===== src/rtl/clock_ctrl.sv =====
// rtl/clock_ctrl.sv - run/set mode controller for an HH:MM:SS clock
// Turns the 1 Hz tick and two debounced keys into registered counter enable pulses.
module clock_ctrl (
    input  logic       clk,
    input  logic       rst,
    input  logic       tick,
    input  logic       key_mode,
    input  logic       key_inc,
    input  logic       sec_tc,
    input  logic       min_tc,
    output logic       en_sec,
    output logic       en_min,
    output logic       en_hour,
    output logic       sec_clr,
    output logic [1:0] mode,
    output logic       blink
);

    typedef enum logic [1:0] {
        ST_RUN     = 2'b00,
        ST_SET_HR  = 2'b01,
        ST_SET_MIN = 2'b10,
        ST_BAD     = 2'b11
    } state_t;

    state_t     r_state;
    state_t     w_state_nxt;
    logic       r_mode_prev;
    logic       r_inc_prev;
    logic [1:0] r_hold;
    logic [1:0] w_hold_nxt;
    logic       w_mode_press;
    logic       w_inc_press;
    logic       w_repeat;
    logic       w_inc_pulse;
    logic       w_en_sec_nxt;
    logic       w_en_min_nxt;
    logic       w_en_hour_nxt;
    logic       w_sec_clr_nxt;
    logic       w_blink_nxt;

    assign w_mode_press = key_mode & ~r_mode_prev;
    assign w_inc_press  = key_inc & ~r_inc_prev;
    // a press and a repeat tick landing together still give a single pulse
    assign w_repeat     = tick & key_inc & (r_hold == 2'd2);
    assign w_inc_pulse  = w_inc_press | w_repeat;
    assign mode         = r_state;

    always_comb begin
        w_state_nxt   = r_state;
        w_en_sec_nxt  = 1'b0;
        w_en_min_nxt  = 1'b0;
        w_en_hour_nxt = 1'b0;
        w_sec_clr_nxt = 1'b0;
        w_hold_nxt    = 2'd0;
        w_blink_nxt   = blink;

        case (r_state)
            ST_RUN: begin
                if (tick) begin
                    w_en_sec_nxt  = 1'b1;
                    w_en_min_nxt  = sec_tc;
                    w_en_hour_nxt = sec_tc & min_tc;
                end
                if (w_mode_press) w_state_nxt = ST_SET_HR;
            end
            ST_SET_HR: begin
                if (w_mode_press) w_state_nxt = ST_SET_MIN;
                else              w_en_hour_nxt = w_inc_pulse;
            end
            ST_SET_MIN: begin
                if (w_mode_press) begin
                    w_state_nxt   = ST_RUN;
                    w_sec_clr_nxt = 1'b1;
                end else begin
                    w_en_min_nxt  = w_inc_pulse;
                end
            end
            default: w_state_nxt = ST_RUN;
        endcase

        if (w_state_nxt != r_state || w_state_nxt == ST_RUN) w_blink_nxt = 1'b1;
        else if (tick)                                         w_blink_nxt = ~blink;

        // hold counter only lives while key_inc stays down inside one set state
        if (w_state_nxt == r_state && r_state != ST_RUN && key_inc) begin
            if (tick && r_hold != 2'd2) w_hold_nxt = r_hold + 2'd1;
            else                        w_hold_nxt = r_hold;
        end
    end

    always_ff @(posedge clk or posedge rst) begin
        if (rst) begin
            r_state     <= ST_RUN;
            r_mode_prev <= 1'b1;
            r_inc_prev  <= 1'b1;
            r_hold      <= 2'd0;
            en_sec      <= 1'b0;
            en_min      <= 1'b0;
            en_hour     <= 1'b0;
            sec_clr     <= 1'b0;
            blink       <= 1'b1;
        end else begin
            r_state     <= w_state_nxt;
            r_mode_prev <= key_mode;
            r_inc_prev  <= key_inc;
            r_hold      <= w_hold_nxt;
            en_sec      <= w_en_sec_nxt;
            en_min      <= w_en_min_nxt;
            en_hour     <= w_en_hour_nxt;
            sec_clr     <= w_sec_clr_nxt;
            blink       <= w_blink_nxt;
        end
    end

endmodule


===== config.mk =====
export PLATFORM = ihp-sg13g2
export DESIGN_NAME = clock_ctrl
export DESIGN_NICKNAME = d
export VERILOG_FILES = /design/src/rtl/clock_ctrl.sv
export SDC_FILE = /design/constraint.sdc
export NUM_CORES = 1
export LEC_CHECK = 0
export BUFFER_PORTS_ARGS = -buffer_cell sg13g2_buf_2
export CORE_AREA = 20 20 83 86
export CTS_BUF_LIST = sg13g2_buf_4
export CTS_CLUSTER_SIZE = 4
export DETAILED_ROUTE_END_ITERATION = 6
export DIE_AREA = 0 0 103 106
export MAX_ROUTING_LAYER = Metal4
export PLACE_DENSITY = 0.48
export SYNTH_ARGS = -nofsm -noshare
export SYNTH_HDL_FRONTEND = slang
export SYNTH_SLANG_ARGS = --single-unit

===== constraint.sdc =====
create_clock -name clk -period 2.35 [get_ports clk]
set_clock_uncertainty 0.2 [all_clocks]
set_input_delay 0.1175 -clock clk [delete_from_list [all_inputs] [get_ports clk]]
set_output_delay 0.1175 -clock clk [all_outputs]
set_load 0.05 [all_outputs]

==> qor.yml, run 1 <==
setup_path:
  worstPathRequired_ns: 2.19
  crit_path_max_fanout: 8
  cp-end-kind: "flop"
  rr_worst_depth: 4
  critPathKind: "input port to flop"
  r2r_start: "mode[0]"
  cp.arrival_ns: 1.14
  critPathLaunchType: "input port"
  crit_start: "tick"
detailed_routing:
  vias: 335
  vias_per_cell: 4.93
  drt_iter0_markers: 7
  metal3_wirelength_um: 700
  wl_per_cell_um: 21.4
  drc_errors: 0
  drt_wl_total_um: 1460
  first_pass_iters: 2
  wl_metal2_um: 757
  dr_wl_metal4_um: 0
  final_antenna_net_count: 0
cts:
  clockBufferDepth: 2
  h-tree-depth: 1
  cts_sinks: 11
  cts_setup_buffers: 0
  root_buffer: "buf_4"
  cts_tree: "built"
  ctsResizeCount: 0
  clk_pin_slew_worst_paths_ns: 0.04
  clock_latency_ns: 0.17
  cts_buffers: 3
  holdBufCountCts: 7
layout:
  n_antenna_cell: 0
  postLayoutCellArea_um2: 1130
  num-nets-final: 76
  nFillCells: 253
  fin_util: 0.300
  layout-drive-gt1-share: 0.265
  areaGrowthSynthToFinish_pct: 34.1
pwr:
  ir_drop_mv: 1.07
  p_leak_nw: 171
  p_per_area_nw_per_um2: 528
  fin_total_pwr_w: 0.000598
timing:
  setup-violations-final: 0
  min_period_ns: 1.30
  fin_setup_tns_ns: 0
  rsz0062_at_grt: "no"
  fmax_ghz: 0.771
  post-route-period-util: 0.552
  max-slew-margin-rel: 0.913
  hold_violations: 0
  tightest_slew_ns: 0.217
  finalMaxSlewViolations: 0
  drv_fanout: 0
placement:
  place_area_um2: 971
  io_buffers: 13
  routabilityCongestion: 0.604
  dp_hpwl_um: 1110
global_routing:
  antenna_found_initial: 0
  grt_remaining_overflow: 0
  grt_max_degree: 9
  grt_pass1_vias: 393
  grt_pass1_wl_um: 2410
  grtUsageTotal: 0.0298
die:
  die_h_um: 106
  die_w_um: 103
  io_pins: 14
  num_tap_cells: 0
  rows: 16
  start_util: 0.224
  core_um2: 3770
  die_area_um2: 10900
run_status:
  status: "complete, no violations"
logic_synthesis:
  synth_area_leaders: "dfrbpq_1 (64%), xor2_1 (6.9%), nand3_1 (4.3%)"
  yosysTopAreaCellShare: 0.637
  syn_avg_cell_area_um2: 19.7
  synth_cell_types: 15
  synth_area_um2: 846
  yosysWarnings: 1
  synthCells: 43
  synthesis.nets: 50
  synth_top_cell_by_area: "dfrbpq_1"
  ys_seq_elements: 11
  ys_seq_area_frac: 0.637
run:
  drv_cap: 0
hold_path:
  hold_class: "input port to asynchronous set/reset pin"
-- metal layers --
metal	vias up	share of wire	GRT usage
Metal1	199	-	-
Metal2	136	0.52	0.0469
Metal3	0	0.48	0.0388
Metal4	0	0	0
Metal5	-	0	-
-- cells in the mapped netlist (all sizes together) --
cell type and number:
nand4 1, nand3 4, a21oi 2, and2 1, nor2b 5, nand2 2, dfrbpq 11, xor2 4
inv 4, nor2 5, mux2 1, and3 1, o21ai 2
-- cell type report --
class	count	area (um2)	share of cell area
timing repair buffer	21	240	0.211
inverter	4	21.8	0.0192
multi-input combinational	28	285	0.251
sequential	11	539	0.475
clock buffer	3	43.5	0.0384
clock inverter	1	5.44	0.00480
-- report_power, final --
part	internal, W	switching, W
registers	0.000312	0.0000230
logic	0.0000720	0.000107
clock network	0.0000481	0.0000367
-- logic make-up (layout without fill, tap and decap cells) --
| family | after synthesis | after routing | share of synthesized area |
|---|---|---|---|
| multiplexers | 1 | 1 | 0.0215 |
| AO/OA/AOI/OAI | 4 | 4 | 0.0429 |
| AND/OR/NAND/NOR | 19 | 19 | 0.204 |
| buffers and inverters | 4 | 29 | 0.0258 |
| XOR/XNOR | 4 | 4 | 0.0687 |
| flip-flops | 11 | 11 | 0.637 |
-- path summary, 6_finish.rpt --
kind                          endpoint  slack (ns)
min                        r_mode_prev        0.02
max reg2reg                    en_hour        1.05
min in group clk               sec_clr        0.12
min reg2reg                    sec_clr        0.12
max                            en_hour        1.05
max in group asynchronous      sec_clr        1.65
-- worst max-delay path, stage by stage --
cell,delay (ns)
dlygate4sd3_1,0.34
buf_2,0.12
nand4_1,0.10
dlygate4sd3_1,0.41
o21ai_1,0.04
-- metrics by stage --
step,cells,hold WS (ns),worst slack (ns)
6_report,68,0.0153,1.05
5_1_grt,68,0.0345,0.984
4_1_cts,68,0.0185,1.07
3_5_place_dp,57,0.0451,1.40
3_3_place_gp,57,0.0446,1.41
2_1_floorplan,43,-0.0317,1.31
-- cells in the final DEF, fill, tap and decap left out, drive strengths merged --
cell type    Yosys  layout
nor2             5       5
inv              4       5
buf              0      17
dfrbpq          11      11
a21oi            2       2
mux2             1       1
xor2             4       4
and2             1       1
nor2b            5       5
nand3            4       4
dlygate4sd3      0       7
nand2            2       2
and3             1       1
nand4            1       1
o21ai            2       2
Power figures use the tool's default switching activity.
==> run 2, diff against run 1 <==
==> constraint.sdc (replaced) <==
create_clock -name clk -period 1.3 [get_ports clk]
set_clock_uncertainty 0.2 [all_clocks]
set_input_delay 0.065 -clock clk [delete_from_list [all_inputs] [get_ports clk]]
set_output_delay 0.065 -clock clk [all_outputs]
set_load 0.05 [all_outputs]
==> run 2 against run 1 <==
Compared with the run above: first-iteration DRC count increased by 86%; critical path type unchanged; largest cell class unchanged; combinational power is 90% higher; core utilization is 1.4 points higher; global-route usage increased by 0.14 points; final cell count rose by 7.4%.
==> qor.yml, run 2 (same netlist as run 1, synthesis figures left out) <==
global_routing:
  grt_remaining_overflow: 0
  top_usage_layer: "Metal2"
  grtUsageTotal: 0.0311
  metal2_usage: 0.0566
  antenna_found_initial: 0
  grt_pass1_wl_um: 2510
  grt_max_degree: 9
  use_metal3: 0.0352
  grt_use_metal4: 0
  grt_pass1_vias: 423
die:
  die_h_um: 106
  start_util: 0.224
  io_pins: 14
  rows: 16
  die_w_um: 103
  num_tap_cells: 0
  core_um2: 3770
  die_area_um2: 10900
hold_path:
  hold_class: "flop to flop"
placement:
  routabilityCongestion: 0.608
  io_buffers: 13
  dp.cells: 57
  post-place-ws_ns: 0.350
layout:
  layout-drive-gt1-share: 0.288
  final_common_cell: "buf_2"
  fin_util: 0.315
  areaGrowthSynthToFinish_pct: 40.6
  final_cell_mix: "buf_2 (13), dfrbpq_1 (10), dlygate4sd3_1 (8)"
  num-nets-final: 81
  stdcell_count: 73
  n_antenna_cell: 0
  nFillCells: 258
detailed_routing:
  vias_per_cell: 4.95
  drt_iter0_markers: 13
  drc_errors: 0
  final_antenna_net_count: 0
  drt_wl_total_um: 1580
  vias: 361
  first_pass_iters: 2
  wl_per_cell_um: 21.6
setup_path:
  critPathKind: "input port to flop"
  critPathLaunchType: "input port"
  crit_chain: "dlygate4sd3_1, buf_2, a21oi_1, o21ai_1, dlygate4sd3_1"
  cpLargestDelayFamily: "buffers and inverters"
  crit_path_max_fanout: 8
  worstPathRequired_ns: 1.15
  crit_top_cell: "dlygate4sd3_1"
  crit_slowest_cell: "dlygate4sd3_1"
  cp-end-kind: "flop"
  crit_buf_inv: 3
  cp.arrival_ns: 1.11
  max_stage_delay_ns: 0.38
cts:
  cts_buffers: 3
  clk_pin_slew_worst_paths_ns: 0.04
  root_buffer: "buf_4"
  h-tree-depth: 1
  cts_sinks: 11
  clockBufferDepth: 2
  clock_latency_ns: 0.17
  cts_tree: "built"
timing:
  drv_fanout: 0
  hold_violations: 0
  whs_ns: 0.141
  setup-violations-final: 0
  finalMaxSlewViolations: 0
  post-route-period-util: 0.963
  max-slew-margin-rel: 0.910
  fin_ws_ns: 0.0475
  min_period_ns: 1.25
  fmax_ghz: 0.798
  tightest_slew_ns: 0.226
pwr:
  p_per_area_nw_per_um2: 936
  ir_drop_mv: 4.77
  p_leak_nw: 168
  fin_total_pwr_w: 0.00111
run:
  drv_cap: 0
run_status:
  status: "complete, no violations"
## run 2: changes by cell type in the layout (fill, tap and decap cells not counted)
cell	previous run	this run
buf_1	1	5
dfrbpq_1	11	10
dfrbpq_2	0	1
dlygate4sd3_1	7	8
nor2_1	5	4
nor2_2	0	1
nor2b_1	4	3
nor2b_2	1	2
## run 2: worst min-delay path: stages, from the launching register on
cell	delay, ns
dfrbpq_1	0.17
a21oi_1	0.06
o21ai_1	0.07
## run 2: report_power, final
part           total (W)  switching [W]  internal, W
registers       0.000611      0.0000448     0.000566
logic           0.000340       0.000195     0.000144
clock network   0.000162      0.0000747    0.0000872
total            0.00111       0.000315     0.000798
## run 2: cell type report
class / instances / area, um2 / share of cell area
Timing Repair Buffer: 26 / 285 / 0.240
Inverter: 4 / 21.8 / 0.0183
Clock inverter: 1 / 5.44 / 0.00458
Multi-Input combinational cell: 28 / 292 / 0.246
Sequential cell: 11 / 541 / 0.455
Clock buffer: 3 / 43.5 / 0.0366
## run 2: metrics by stage
step                 TNS (ns)  area (um2)
global placement            0         971
CTS                         0        1150
global route        -0.000365        1190
detailed placement          0         971
finish                      0        1190
floorplan                   0         846
## run 2: metal layers
metal	wire length, um	up-vias
Metal2	848	152
Metal5	0	-
Metal4	0	0
Metal3	727	0
Metal1	-	209
## run 2: repair_timing
item / 4_1_cts / 5_1_grt
setup buffers: 0 / 4
hold buffers: 8 / 0
endpoints found under the setup margin: 0 / 2
endpoints found under the hold margin: 13 / 0
gates resized for setup: 0 / 3
## run 2: final timing paths
check | start | endpoint | slack [ns] | cells past startpoint
hold reg to reg | r_inc_prev | en_min | 0.14 | 2
setup / recovery | tick | en_hour | 0.05 | 5
hold / removal | r_inc_prev | en_min | 0.14 | 2
setup reg to reg | mode[0] | en_hour | 0.08 | 4
min in group asynchronous | rst | r_mode_prev | 0.34 | 3
max in group asynchronous | rst | sec_clr | 0.26 | 4
==> run 3, diff against run 2 <==
--- a/config.mk
+++ b/config.mk
@@ -5,7 +5,7 @@
 export SDC_FILE = /design/constraint.sdc
 export NUM_CORES = 1
 export LEC_CHECK = 0
-export BUFFER_PORTS_ARGS = -buffer_cell sg13g2_buf_2
+export BUFFER_PORTS_ARGS = -buffer_cell sg13g2_buf_4
 export CORE_AREA = 20 20 83 86
 export CTS_BUF_LIST = sg13g2_buf_4
 export CTS_CLUSTER_SIZE = 4
@@ -13,6 +13,7 @@
 export DIE_AREA = 0 0 103 106
 export MAX_ROUTING_LAYER = Metal4
 export PLACE_DENSITY = 0.48
+export REMOVE_ABC_BUFFERS = 1
 export SYNTH_ARGS = -nofsm -noshare
 export SYNTH_HDL_FRONTEND = slang
 export SYNTH_SLANG_ARGS = --single-unit
==> run 3 against run 2 <==
Compared with the run above: first-iteration DRC count up 54%; combinational power rose by 6%; non-clock buffer count down 5; cell area increased by 1.7%; sequential power barely moved; sequential share of layout area fell by 0.90 points; largest cell class unchanged; highest routed layer unchanged.
==> qor.yml, run 3 (same netlist as run 1, synthesis figures left out) <==
global_routing:
  grt_remaining_overflow: 0
  antenna_found_initial: 0
  grt_max_degree: 9
  grtUsageTotal: 0.0305
  grt_pass1_vias: 419
  grt_pass1_wl_um: 2470
run_status:
  status: "complete, no violations"
setup_path:
  cp.arrival_ns: 1.07
  crit_path_max_fanout: 6
  critPathLaunchType: "flop"
  worstPathRequired_ns: 1.14
  cp-end-kind: "flop"
  critPathKind: "flop to flop"
die:
  die_h_um: 106
  num_tap_cells: 0
  die_w_um: 103
  io_pins: 14
  start_util: 0.224
  rows: 16
  core_um2: 3770
  die_area_um2: 10900
timing:
  tightest_slew_ns: 0.223
  rsz0062_at_grt: "no"
  hold_violations: 0
  post-route-period-util: 0.942
  fmax_ghz: 0.817
  setup-violations-final: 0
  finalMaxSlewViolations: 0
  whs_ns: 0.0812
  fin_setup_tns_ns: 0
  max-slew-margin-rel: 0.911
  min_period_ns: 1.22
  drv_fanout: 0
pwr:
  ir_drop_mv: 2.72
  sw_frac_of_total: 0.274
  switchingPower_w: 0.000308
  fin_total_pwr_w: 0.00112
  p_leak_nw: 168
  clockPowerShare: 0.138
  p_comb_frac: 0.319
  p_seq_frac: 0.542
  p_int_w: 0.000815
  p_per_area_nw_per_um2: 930
cts:
  cts_sinks: 11
  clk_pin_slew_worst_paths_ns: 0.04
  cts_setup_buffers: 0
  cts_tree: "built"
  clock_latency_ns: 0.17
  root_buffer: "buf_4"
  h-tree-depth: 1
  cts_buffers: 3
  clockBufferDepth: 2
run:
  drv_cap: 0
detailed_routing:
  drc_errors: 0
  wl_metal2_um: 746
  vias_per_cell: 5.26
  drt_iter0_markers: 20
  drt_wl_total_um: 1470
  dr_wl_metal4_um: 0
  first_pass_iters: 4
  vias: 358
  highest_layer: "Metal3"
  wl_per_cell_um: 21.6
  final_antenna_net_count: 0
  metal3_wirelength_um: 724
placement:
  routabilityCongestion: 0.604
  dp_hpwl_um: 1130
  dp.cells: 57
  io_buffers: 13
layout:
  final_common_cell: "buf_4"
  n_antenna_cell: 0
  stdcell_count: 68
  areaGrowthSynthToFinish_pct: 42.9
  num-nets-final: 76
  layout-drive-gt1-share: 0.279
  final_cell_mix: "buf_4 (16), dfrbpq_1 (11), dlygate4sd3_1 (7)"
hold_path:
  hold_class: "input port to asynchronous set/reset pin"
[run 3: per-layer routing]
metal,up-vias,GRT usage
Metal5,-,-
Metal4,0,0
Metal2,160,0.0524
Metal3,0,0.0365
Metal1,198,-
[run 3: final timing paths]
path                            start         to  slack (ns)  depth (start not counted)
max                           mode[0]    en_hour        0.08                          4
min                               rst  r_hold[1]        0.08                          2
max reg2reg                   mode[0]    en_hour        0.08                          4
min reg2reg                r_inc_prev     en_min        0.13                          2
max in group asynchronous         rst    sec_clr        0.64                          3
min in group clk           r_inc_prev     en_min        0.13                          2
[run 3: worst max-delay path: stages (launching register included)]
cell and delay, ns:
dfrbpq_1 0.24, nor2_2 0.10, nand4_1 0.12, dlygate4sd3_1 0.40
o21ai_1 0.04
[run 3: timing repair]
action / CTS / global route
hold endpoints to repair: 10 / 0
gates resized for setup: 0 / 1
setup endpoints to repair: 0 / 2
hold buffers: 7 / 0
[run 3: area by class of cell]
class                   count  area (um2)
multi-input cells          28         288
inverters                   4        21.8
clock inverters             1        5.44
repair buffers             21         310
clock buffers               3        43.5
flip-flops and latches     11         539
fillers                   249        2570
[run 3: metrics by stage]
step,worst slack (ns),cell area (um2),util
CTS,0.0509,1200,0.319
detailed placement,0.335,1040,0.276
floorplan,0.258,846,-
global route,0.0182,1210,0.320
finish,0.0757,1210,0.320
global placement,0.352,1040,0.276
[run 3: power by group through the flow]
stage | clock, W | combinational [W] | sequential, W
4_1_cts | 0.000162 | 0.000362 | 0.000608
5_1_grt | 0.000176 | 0.000385 | 0.000616
6_report | 0.000156 | 0.000359 | 0.000610
2_1_floorplan | 0 | 0.000138 | 0.000691
3_5_place_dp | 0 | 0.000341 | 0.000614
3_3_place_gp | 0 | 0.000347 | 0.000611
